## config.mk

```make
export PLATFORM = ihp-sg13g2
export DESIGN_NAME = lcd_cmd_sequencer
export DESIGN_NICKNAME = d
export VERILOG_FILES = /design/src/rtl/lcd_cmd_sequencer.sv
export SDC_FILE = /design/constraint.sdc
export NUM_CORES = 1
export LEC_CHECK = 0
export ABC_AREA = 1
export BUFFER_PORTS_ARGS = -buffer_cell sg13g2_buf_2
export CAP_MARGIN = 10
export CORE_ASPECT_RATIO = 0.6
export CORE_MARGIN = 24
export CORE_UTILIZATION = 55
export DETAILED_ROUTE_END_ITERATION = 10
export GPL_ROUTABILITY_DRIVEN = 0
export MAX_ROUTING_LAYER = Metal4
export PLACE_DENSITY = 0.89
export SKIP_CTS_REPAIR_TIMING = 1
export SKIP_LAST_GASP = 1
export SLEW_MARGIN = 20
export SYNTH_ARGS = -nofsm -noshare
export SYNTH_HDL_FRONTEND = slang
export SYNTH_SLANG_ARGS = --single-unit
```

## constraint.sdc

```tcl
create_clock -name clk -period 2.1 [get_ports clk]
set_input_delay 0.42 -clock clk [delete_from_list [all_inputs] [get_ports clk]]
set_output_delay 0.42 -clock clk [all_outputs]
set_load 0.02 [all_outputs]
```

## src/rtl/lcd_cmd_sequencer.sv

```systemverilog
// Walks a window of an external command ROM and hands each entry to the SPI byte master.
// After each byte it waits for a fixed idle gap and then for the entry's own delay.
module lcd_cmd_sequencer #(
   parameter int DW       = 8,
   parameter int AW       = 6,
   parameter int DLYW     = 8,
   parameter int MIN_GAP  = 8,
   parameter int TICK_DIV = 1000
) (
   input  logic                   clk,
   input  logic                   rst,
   input  logic                   i_start,
   input  logic [AW-1:0]          i_base,
   input  logic [AW:0]            i_len,
   input  logic                   i_abort,
   output logic                   o_busy,
   output logic                   o_done,
   output logic                   o_aborted,
   output logic [AW-1:0]          o_rom_addr,
   input  logic [DW+2+DLYW-1:0]   i_rom_data,
   output logic                   o_send,
   output logic [DW-1:0]          o_data,
   output logic                   o_dc,
   output logic                   o_cs,
   input  logic                   i_sent
);

   localparam int EW = DW + 2 + DLYW;
   localparam int GW = $clog2(MIN_GAP + 1);
   localparam int PW = $clog2(TICK_DIV + 1);

   localparam logic [3:0] S_IDLE   = 4'd0;
   localparam logic [3:0] S_FETCH1 = 4'd1;
   localparam logic [3:0] S_FETCH2 = 4'd2;
   localparam logic [3:0] S_SEND   = 4'd3;
   localparam logic [3:0] S_GAP    = 4'd4;
   localparam logic [3:0] S_DELAY  = 4'd5;
   localparam logic [3:0] S_NEXT   = 4'd6;
   localparam logic [3:0] S_DONE   = 4'd7;
   localparam logic [3:0] S_ABORT  = 4'd8;

   logic [3:0]      state, state_nx;
   logic [EW-1:0]   entry_q, entry_nx;
   logic [AW:0]     rem_q, rem_nx;
   logic [GW-1:0]   gap_q, gap_nx;
   logic [PW-1:0]   presc_q, presc_nx;
   logic [DLYW-1:0] dly_q, dly_nx;
   logic            pend_q, pend_nx;
   logic [AW-1:0]   addr_nx;
   logic [DW-1:0]   data_nx;
   logic            send_nx, dc_nx, cs_nx, busy_nx, done_nx, aborted_nx;
   logic [DLYW-1:0] ent_dly;

   assign ent_dly = entry_q[DW+2 +: DLYW];

   // Next-state and counter logic.
   always_comb begin
      // NOTE: every always_comb output gets a default first so no path can infer a latch.
      state_nx = state;
      entry_nx = entry_q;
      rem_nx   = rem_q;
      gap_nx   = gap_q;
      presc_nx = presc_q;
      dly_nx   = dly_q;
      pend_nx  = pend_q;
      addr_nx  = o_rom_addr;

      case (state)
         S_IDLE: begin
            pend_nx = 1'b0;
            if (i_start) begin
               if (i_len != '0) begin
                  state_nx = S_FETCH1;
                  addr_nx  = i_base;
                  rem_nx   = i_len;
               end else begin
                  state_nx = S_DONE;
               end
            end
         end

         S_FETCH1: state_nx = i_abort ? S_ABORT : S_FETCH2;

         S_FETCH2: begin
            if (i_abort) begin
               state_nx = S_ABORT;
            end else begin
               entry_nx = i_rom_data;
               state_nx = S_SEND;
            end
         end

         // An abort here is parked until the byte has left, never cutting a transfer.
         S_SEND: begin
            if (i_sent) begin
               pend_nx = 1'b0;
               if (pend_q || i_abort) begin
                  state_nx = S_ABORT;
               end else begin
                  state_nx = S_GAP;
                  gap_nx   = GW'(MIN_GAP);
               end
            end else if (i_abort) begin
               pend_nx = 1'b1;
            end
         end

         S_GAP: begin
            if (i_abort) begin
               state_nx = S_ABORT;
            end else if (gap_q == GW'(1)) begin
               if (ent_dly != '0) begin
                  state_nx = S_DELAY;
                  dly_nx   = ent_dly;
                  presc_nx = PW'(TICK_DIV);
               end else begin
                  state_nx = S_NEXT;
               end
            end else begin
               gap_nx = gap_q - GW'(1);
            end
         end

         // Prescaler reloads per unit, so delay*TICK_DIV cycles elapse without a multiplier.
         S_DELAY: begin
            if (i_abort) begin
               state_nx = S_ABORT;
            end else if (presc_q == PW'(1)) begin
               if (dly_q == DLYW'(1)) begin
                  state_nx = S_NEXT;
               end else begin
                  dly_nx   = dly_q - DLYW'(1);
                  presc_nx = PW'(TICK_DIV);
               end
            end else begin
               presc_nx = presc_q - PW'(1);
            end
         end

         S_NEXT: begin
            if (i_abort) begin
               state_nx = S_ABORT;
            end else begin
               rem_nx = rem_q - 1'b1;
               if (rem_q == (AW+1)'(1)) begin
                  state_nx = S_DONE;
               end else begin
                  addr_nx  = o_rom_addr + AW'(1);
                  state_nx = S_FETCH1;
               end
            end
         end

         S_DONE:  state_nx = S_IDLE;
         S_ABORT: state_nx = S_IDLE;
         default: state_nx = S_IDLE;
      endcase

      if (state_nx == S_IDLE) addr_nx = '0;
   end

   // Output values are derived from the next state so every output comes straight off a flop.
   always_comb begin
      send_nx    = 1'b0;
      data_nx    = '0;
      dc_nx      = o_dc;
      cs_nx      = o_cs;
      busy_nx    = 1'b1;
      done_nx    = 1'b0;
      aborted_nx = 1'b0;

      case (state_nx)
         S_IDLE: begin
            busy_nx = 1'b0;
            dc_nx   = 1'b1;
            cs_nx   = 1'b1;
         end
         S_SEND: begin
            send_nx = 1'b1;
            data_nx = entry_nx[DW-1:0];
            dc_nx   = entry_nx[DW];
            cs_nx   = entry_nx[DW+1];
         end
         S_DONE: begin
            done_nx = 1'b1;
            dc_nx   = 1'b1;
            cs_nx   = 1'b1;
         end
         S_ABORT: begin
            aborted_nx = 1'b1;
            dc_nx      = 1'b1;
            cs_nx      = 1'b1;
         end
         default: ;
      endcase
   end

   always_ff @(posedge clk or negedge rst) begin
      if (!rst) begin
         state      <= S_IDLE;
         entry_q    <= '0;
         rem_q      <= '0;
         gap_q      <= '0;
         presc_q    <= '0;
         dly_q      <= '0;
         pend_q     <= 1'b0;
         o_rom_addr <= '0;
         o_send     <= 1'b0;
         o_data     <= '0;
         o_dc       <= 1'b1;
         o_cs       <= 1'b1;
         o_busy     <= 1'b0;
         o_done     <= 1'b0;
         o_aborted  <= 1'b0;
      end else begin
         // NOTE: non-blocking assignments so every flop samples pre-edge values.
         state      <= state_nx;
         entry_q    <= entry_nx;
         rem_q      <= rem_nx;
         gap_q      <= gap_nx;
         presc_q    <= presc_nx;
         dly_q      <= dly_nx;
         pend_q     <= pend_nx;
         o_rom_addr <= addr_nx;
         o_send     <= send_nx;
         o_data     <= data_nx;
         o_dc       <= dc_nx;
         o_cs       <= cs_nx;
         o_busy     <= busy_nx;
         o_done     <= done_nx;
         o_aborted  <= aborted_nx;
      end
   end

endmodule

```

Word level (Yosys, flattened, before mapping)
Cells that the tools add are included. Widths: inputs -> output; s select.

Bitwise logic cells: 1. Reductions and logical operators: 19. Multiplexer cells: 56. Add/subtract/negate cells: 5. Eq/ne operators: 31.

Operators by type and width (count): $mux 10 (8); $mux 4 (15); $mux 8 (7); $mux 6 (5); $pmux 4 s7 (1); $ne 2x2->1 const B (12); $mux 7 (3); $pmux 10 s2 (1); $ne 3x3->1 const B (6); $eq 4x3->1 const B (4); $pmux 8 s2 (1); $pmux 7 s2 (1); $eq 4x2->1 const B (3); $pmux 6 s2 (1); $eq 10x1->1 const B (1); $reduce_and 5->1 (2); $reduce_bool 2->1 (5); $sub 10x1->10 const B (1); $eq 4x1->1 const B (2); $eq 8x1->1 const B (1); $logic_not 4->1 (2); $pmux 4 s2 (1); $reduce_bool 8->1 (1); $sub 8x1->8 const B (1); 18 further kinds (27).

Output and inout port bits: 20. Register bits: 72. Bits of input ports: 36.

Logic depth before layout (Yosys ltp)
Gate-level depths: netlist of the first run.

Depth in word-level cells: 8. Mapped depth: 15.

Worst setup path before layout of the first run
OpenSTA, ideal clock, no wires.

Kind: input to register. From: input port i_abort. To: register dly_q[0]. Stages: 8. Arrival: 1.141 ns. Buffers on the path: 2. Library setup time: 0.128 ns. Path slack: 0.832 ns. Cell sequence: buf_2 nor2_1 nor2b_1 nand2_2 nor2_2 buf_8 o21ai_1 o21ai_1.

Word-level cells in the longest chain between the ends: 2. Elaborated cells between the ends (all ways): 3. Those cells by class: 2 x eq/ne; 1 x reduce/logical.

Ends and longest elaborated chain: from (decl) (line 15) `input logic i_abort,`; $ne 2x2->1 (no line); $reduce_and 7->1 (no line) (*); to (signal assigned) (line 222) `dly_q <= dly_nx;`; to (decl) (line 47) `logic [DLYW-1:0] dly_q, dly_nx;`.

Mark *: on every way between the ends. The rest lies on a longest branch, timed or not. A chain may end at the register's enable or synchronous reset.

Final worst setup path of the first run
From: register state[0]. To: register o_rom_addr[5].

Word-level cells in the longest chain between the ends: 7. Elaborated cells between the ends (all ways): 24. Those cells by class: 10 x eq/ne; 10 x mux; 4 x reduce/logical.

Ends and longest elaborated chain: from (decl) (line 42) `logic [3:0] state, state_nx;`; from (signal assigned) (line 217) `state <= state_nx;`; $mux 4 (line 129) `if (dly_q == DLYW'(1)) begin`; $mux 4 (line 128) `end else if (presc_q == PW'(1)) begin`; $mux 4 (line 126) `if (i_abort) begin`; $pmux 4 s7 (line 68) `case (state)`; $logic_not 4->1 (line 159) `if (state_nx == S_IDLE) addr_nx = '0;`; $ne 3x3->1 (no line) / $reduce_bool 3->1 (equally long branches); $reduce_and 5->1 (no line); to (signal assigned) (line 224) `o_rom_addr <= addr_nx;`; to (decl) (line 19) `output logic [AW-1:0] o_rom_addr,`.

Parallel ways exist; a longest one is shown, timed or not.

==> results.sh, run 1 <==
export IMPL_crit_slowest_cell="sg13g2_dfrbpq_1"
export IMPL_well_tap_count=0
export IMPL_crit_buf_inv=2
export IMPL_port_buffers=55
export IMPL_drt_wl_total_mm=13.6
export IMPL_critPathRequiredTime_ps=2270
export IMPL_layout_worst_path_cycle_share_pct=79.9
export IMPL_detailroute_via_count=3290
export IMPL_boundaryPins=56
export IMPL_violations_in_the_final_reports="max-fanout violations"
export IMPL_power_density_relative_to_cell_area_nw_per_um2=722
export IMPL_timing_setup_critical_path_class="flip-flop to flip-flop"
export IMPL_finalWorstSetupSlack_ps=422
export IMPL_clock_skew_ps=4.67
export IMPL_worst_hold_path_class="flip-flop to flip-flop"
export IMPL_floorplan_initialDensity_pct=59.3
export IMPL_detailed_place_hpwl_mm=10.4
export IMPL_drtIter0Drc=153
export IMPL_max_freq_mhz=596
export IMPL_ir_drop_v=0.00845
export IMPL_slew_headroom_pct=85.0
export IMPL_mappedNetlistArea_um2=6690
export IMPL_deepest_level_of_the_cts_h_tree=4
export IMPL_netlist_area_leader_share_pct=52.0
export IMPL_design_core_area_um2=11300
export IMPL_grt_start_max_net_pins=17
export IMPL_area_growth_synth_to_final_pct=20.2
export IMPL_maxCapViolCount=0
export IMPL_dieArea_um2=25400
export IMPL_arrival_ps=1850
export IMPL_detail_route_vias_per_cell=5.94
export IMPL_timing_final_hold_violations=0
export IMPL_critical_path_startpoint_type="flip-flop"
export IMPL_crit_path_cell_trace="nor2_1 -> nand2_2 -> inv_4 -> buf_1 -> nand2_1 -> nand2_1 -> nor2_1 -> nand3_1 -> nor2_2 -> nand3_1 -> nand2_1"
export IMPL_wire_per_inst_um=24.6
export IMPL_cts_buffers=17
export IMPL_antenna_diode_count=0
export IMPL_antenna_found_initial=0
export IMPL_synth_ff_latch_count=71
export IMPL_synth_area_per_cell_um2=14.6
export IMPL_critPathTopFamily="simple AND/OR/NAND/NOR gates"
export IMPL_timing_worst_slew_pin_value_ps=376
export IMPL_yosys_area_top_type="sg13g2_dfrbpq_1"
export IMPL_timing_final_crit_period_ps=1680
export IMPL_cp_common_cell="sg13g2_nand2_1"
export IMPL_worst_setup_path_end_kind="flip-flop"
export IMPL_ys_warnings_count=1
export IMPL_number_of_detailed_routing_iterations_run_before_antenna_repair=4
export IMPL_postRouteAntennaNets=0
export IMPL_rsz_0062_raised_after_global_routing="no"
export IMPL_cts_sink_count=71
export IMPL_dp_slack_ps=389
export IMPL_cts_reportedPaths_clkPinSlew_ps=30
export IMPL_clock_path_buffers=2
export IMPL_nNetsFinal=583
export IMPL_critical_path_max_stage_delay_ps=250
export IMPL_synth_yosys_seq_area_share_pct=52.0
export IMPL_die_y_um=133
export IMPL_syn_nets=494
export IMPL_run_status="finished with violations"
export IMPL_finalSetupViolCount=0
export IMPL_fraction_of_layout_instances_using_a_drive_strength_above_1_pct=16.8
export IMPL_pins_over_their_fanout_limit=1
export IMPL_post_route_drc_count=0
export IMPL_vias_in_the_first_global_route=3349
export IMPL_groute_usage_overall_pct=10.3
export IMPL_placementRows=21
export IMPL_grt_first_pass_wirelength_mm=21.2
export IMPL_clkLatencyLatePin_ps=290
export IMPL_tns_ps=0
export IMPL_overflow=0
export IMPL_primary_ff_master_synth="sg13g2_dfrbpq_1"
export IMPL_synth_cells=458
export IMPL_critPathMaxFanout=8
export IMPL_leakage_component_of_the_power_nw=260
export IMPL_clock_tree_from_tritoncts="done"
export IMPL_synthDistinctLibCells=31
export IMPL_synth_area_leaders="sg13g2_dfrbpq_1, sg13g2_nand2_1, sg13g2_nor2_1"
export IMPL_cts_root_buffer_cell="sg13g2_buf_8"
export IMPL_number_of_pins_with_negative_max_slew_slack_in_the_final_report=0
export IMPL_die_w_um=190
[synth_stat cells, drive strengths merged, types with 5 or more instances]
| cell type | count |
|---|---|
| dfrbpq | 71 |
| nor2 | 75 |
| nand2b | 19 |
| o21ai | 48 |
| nand2 | 87 |
| a22oi | 5 |
| nand3 | 23 |
| mux2 | 7 |
| nor2b | 7 |
| inv | 63 |
| a21oi | 23 |
| buf | 10 |
| nor3 | 8 |
[worst register-to-register path, stage by stage (launching register included)]
cell and delay (ps):
sg13g2_dfrbpq_1 250, sg13g2_nor2_1 100, sg13g2_nand2_2 110, sg13g2_inv_4 60, sg13g2_buf_1 130, sg13g2_nand2_1 100, sg13g2_nand2_1 80, sg13g2_nor2_1 140
sg13g2_nand3_1 170, sg13g2_nor2_2 220, sg13g2_nand3_1 150, sg13g2_nand2_1 50
[cell type report]
cell class              count  area [um^2]
repair buffers             80          680
fillers                   525         3240
flip-flops and latches     71         3480
clock buffers              17          749
clock inverters             9         49.0
inverters                  63          365
multi-input cells         314         2720
[cells by family (layout without fill, tap and decap cells)]
| kind of cell | Yosys count | in the layout | share of synthesized area [%] |
|---|---|---|---|
| AOI/OAI and AO/OA | 77 | 77 | 10.6 |
| xor gates and xnor gates | 3 | 3 | 0.651 |
| buffers and inverters | 73 | 169 | 7.33 |
| DFF | 71 | 71 | 52.0 |
| muxes | 7 | 7 | 1.90 |
| and+or+nand+nor | 227 | 227 | 27.5 |
[sequential cells by signal, indices dropped and copies added, names as in the netlist]
signal      count
entry_q        18
presc_q        10
dly_q           8
o_data          8
rem_q           7
o_rom_addr      6
gap_q           4
state           3
o_aborted       1
o_busy          1
o_cs            1
o_dc            1
o_done          1
o_send          1
pend_q          1
[metrics by stage]
| step | utilization [%] | hold WS (ps) | area, um^2 | total power, mW | std cells |
|---|---|---|---|---|---|
| after floorplan | - | 265 | 6690 | 3.72 | 458 |
| final | 71.3 | 302 | 8040 | 5.80 | 554 |
| after global routing | 71.3 | 302 | 8040 | 6.07 | 554 |
| after global placement | 64.2 | 287 | 7240 | 4.05 | 528 |
| after detailed placement | 64.2 | 285 | 7240 | 4.14 | 528 |
| after CTS | 71.3 | 304 | 8040 | 5.79 | 554 |
[placed cells by master, fill, tap and decap left out, drive strengths merged]
master	instances
o21ai	48
dfrbpq	71
xnor2	1
nand2	87
and2	1
nand2b	19
xor2	2
mux2	7
nand4	2
buf	97
nand3b	1
nor4	3
nand3	23
a22oi	5
or2	1
inv	72
a21oi	23
nor2	75
nor3	8
nor2b	7
a21o	1
[worst paths after layout]
kind	endpoint	startpoint	depth (start not counted)	slack (ps)
worst max register to register	o_rom_addr[5]	state[0]	11	420
min in group asynchronous	o_data[0]	rst	2	500
worst max-delay path	o_rom_addr[5]	state[0]	11	420
worst min register to register	presc_q[9]	presc_q[9]	1	300
worst min-delay path	presc_q[9]	presc_q[9]	1	300
max in group asynchronous	o_data[1]	rst	3	1260
[power breakdown]
part	switching [mW]	internal [mW]
sequential	0.242	2.59
clock	0.470	1.15
combinational	0.845	0.508
total	1.56	4.25
[layer usage]
metal / wire [um] / track usage (%)
Metal4: 495 / 0.266
Metal3: 6560 / 12.7
Metal5: 0 / -
Metal2: 6550 / 17.2
Note: power is estimated with default switching activity, not from simulation.
==> run 2: changes to the inputs <==
CORE_UTILIZATION = 52   (was 55)
PLACE_DENSITY = 0.88   (was 0.89)
clock period = 1.48 ns   (was 2.1 ns; I/O delays follow)
==> results.sh, run 2 (synthesis gave the netlist of run 1 again) <==
export IMPL_finalSetupViolCount=0
export IMPL_cts_buffers=17
export IMPL_metal4WireLength_um=469
export IMPL_clock_tree_from_tritoncts="done"
export IMPL_rsz_0062_raised_after_global_routing="yes"
export IMPL_wl_metal2_mm=6.40
export IMPL_area_growth_synth_to_final_pct=22.7
export IMPL_boundaryPins=56
export IMPL_die_w_um=194
export IMPL_arrival_ps=1620
export IMPL_area_sequential_um2=3480
export IMPL_multi_input_comb_area_um2=2750
export IMPL_drtIter0Drc=265
export IMPL_number_of_standard_cells_in_the_layout_taps_in_and_fillers_out=570
export IMPL_finalWorstSetupSlack_ps=29.8
export IMPL_cts_root_buffer_cell="sg13g2_buf_8"
export IMPL_number_of_cells_on_the_worst_hold_path=3
export IMPL_timing_final_crit_period_ps=1450
export IMPL_fin_total_pwr_mw=8.24
export IMPL_detailroute_via_count=3337
export IMPL_reg_top3="entry_q (18), presc_q (10)"
export IMPL_timing_setup_critical_path_class="flip-flop to flip-flop"
export IMPL_crit_slowest_cell="sg13g2_dfrbpq_1"
export IMPL_mostFrequentLayoutCells="sg13g2_nand2_1, sg13g2_dfrbpq_1, sg13g2_inv_1, sg13g2_nor2_1, sg13g2_buf_2"
export IMPL_ir_drop_v=0.0165
export IMPL_critPathMaxFanout=8
export IMPL_r2r_depth=13
export IMPL_critPathTopFamily="simple AND/OR/NAND/NOR gates"
export IMPL_critical_path_max_stage_delay_ps=230
export IMPL_crit_path_cell_trace="inv_4 -> nor2_2 -> nand2_2 -> nor2_2 -> buf_1 -> nand3_1 -> nand3_1 -> nor2_2 -> inv_1 -> nor2_2 -> inv_4 -> nand2_1 -> nand2_1"
export IMPL_drt_wl_total_mm=13.3
export IMPL_clkLatencyLatePin_ps=290
export IMPL_worst_reg2reg_path_endpoint="o_rom_addr[5]"
export IMPL_design_core_area_um2=12200
export IMPL_largest_register_ffs=18
export IMPL_postRouteAntennaNets=0
export IMPL_worst_hold_path_class="input pin to flip-flop"
export IMPL_post_route_drc_count=0
export IMPL_crit_buf_inv=4
export IMPL_floorplan_initialDensity_pct=54.9
export IMPL_worst_setup_path_end_kind="flip-flop"
export IMPL_metal3_length_mm=6.40
export IMPL_vias_in_the_first_global_route=3366
export IMPL_number_of_pins_with_negative_max_slew_slack_in_the_final_report=0
export IMPL_timing_rr_start="state[2]"
export IMPL_antenna_diode_count=0
export IMPL_setup_slack_of_the_most_critical_reg_to_reg_path_ps=30
export IMPL_timing_worst_slew_pin_value_ps=300
export IMPL_run_status="finished with violations"
export IMPL_dieArea_um2=26400
export IMPL_fraction_of_layout_instances_using_a_drive_strength_above_1_pct=18.8
export IMPL_critPathRequiredTime_ps=1650
export IMPL_leakage_component_of_the_power_nw=306
export IMPL_layout_worst_path_cycle_share_pct=98.0
export IMPL_violations_in_the_final_reports="max-fanout violations"
export IMPL_core_utilization_of_the_finished_layout_pct=67.4
export IMPL_cts_sink_count=71
export IMPL_dp_slack_ps=-23.6
export IMPL_placementRows=22
export IMPL_grt_first_pass_wirelength_mm=20.6
export IMPL_deepest_level_of_the_cts_h_tree=4
export IMPL_grt_start_max_net_pins=17
export IMPL_max_freq_mhz=690
export IMPL_clock_skew_ps=3.81
export IMPL_port_buffers=55
export IMPL_number_of_detailed_routing_iterations_run_before_antenna_repair=4
export IMPL_antenna_found_initial=0
export IMPL_die_y_um=136
export IMPL_clock_path_buffers=2
export IMPL_detailed_place_hpwl_mm=10.2
export IMPL_timing_final_hold_violations=0
export IMPL_cts_reportedPaths_clkPinSlew_ps=30
export IMPL_nNetsFinal=599
export IMPL_top_register="entry_q"
export IMPL_leading_cell_type_in_the_layout_fill_and_taps_excluded="sg13g2_nand2_1"
export IMPL_cp_common_cell="sg13g2_nor2_2"
export IMPL_min_delay_worst_endpoint="entry_q[11]"
export IMPL_power_density_relative_to_cell_area_nw_per_um2=1000
export IMPL_wire_per_inst_um=23.3
export IMPL_place_detailed_instances=532
export IMPL_min_delay_start="i_rom_data[11]"
export IMPL_slew_headroom_pct=88.0
export IMPL_detail_route_vias_per_cell=5.85
export IMPL_final_fill_count=589
export IMPL_well_tap_count=0
export IMPL_maxCapViolCount=0
export IMPL_pins_over_their_fanout_limit=1
export IMPL_groute_usage_overall_pct=9.63
export IMPL_overflow=0
export IMPL_critical_path_startpoint_type="flip-flop"
-- run 2: per-stage QoR --
| step | instance area [um^2] | hold slack, ps | setup TNS (ps) |
|---|---|---|---|
| after global placement | 7290 | 282 | 0 |
| after CTS | 8080 | 159 | -174 |
| after detailed placement | 7290 | 293 | -46.1 |
| final | 8210 | 173 | 0 |
| after global routing | 8210 | 158 | -192 |
| after floorplan | 6690 | 265 | 0 |
-- run 2: worst max-delay path by stage --
| stage | start | end | slack [ps] | depth (start not counted) |
|---|---|---|---|---|
| 2_1_floorplan | o_aborted | dly_q[1] | 300 | 13 |
| 3_3_place_gp | i_len[1] | o_rom_addr[5] | 150 | 12 |
| 3_5_place_dp | i_len[1] | o_rom_addr[5] | -20 | 11 |
| 4_1_cts | state[1] | o_rom_addr[5] | -40 | 12 |
| 5_1_grt | state[2] | o_rom_addr[4] | -40 | 13 |
| 6_report | state[2] | o_rom_addr[5] | 30 | 13 |
-- run 2: final cells by class --
| class | count | area share (%) |
|---|---|---|
| Multi-Input combinational cell | 314 | 33.5 |
| Clock inverter | 9 | 0.597 |
| Clock buffer | 17 | 9.13 |
| Timing Repair Buffer | 96 | 9.88 |
| Inverter | 63 | 4.47 |
| Sequential cell | 71 | 42.4 |
-- run 2: power breakdown --
| part | internal [mW] | switching (mW) |
|---|---|---|
| clock | 1.63 | 0.667 |
| sequential | 3.68 | 0.341 |
| combinational | 0.753 | 1.17 |
| total | 6.06 | 2.18 |
-- run 2: per-layer routing --
metal   vias up  part of all wire, %  track usage (%)
Metal3       94                   48             11.7
Metal5        -                    0                -
Metal4        0                  3.5            0.191
Metal1     1733                    -                -
Metal2     1510                   48             16.2
-- run 2: tightest hold or removal path: cells and delay by family --
family | cells | cell delay [ps]
buf+inv | 1 | 60
simple gates | 1 | 40
compound gates | 1 | 40
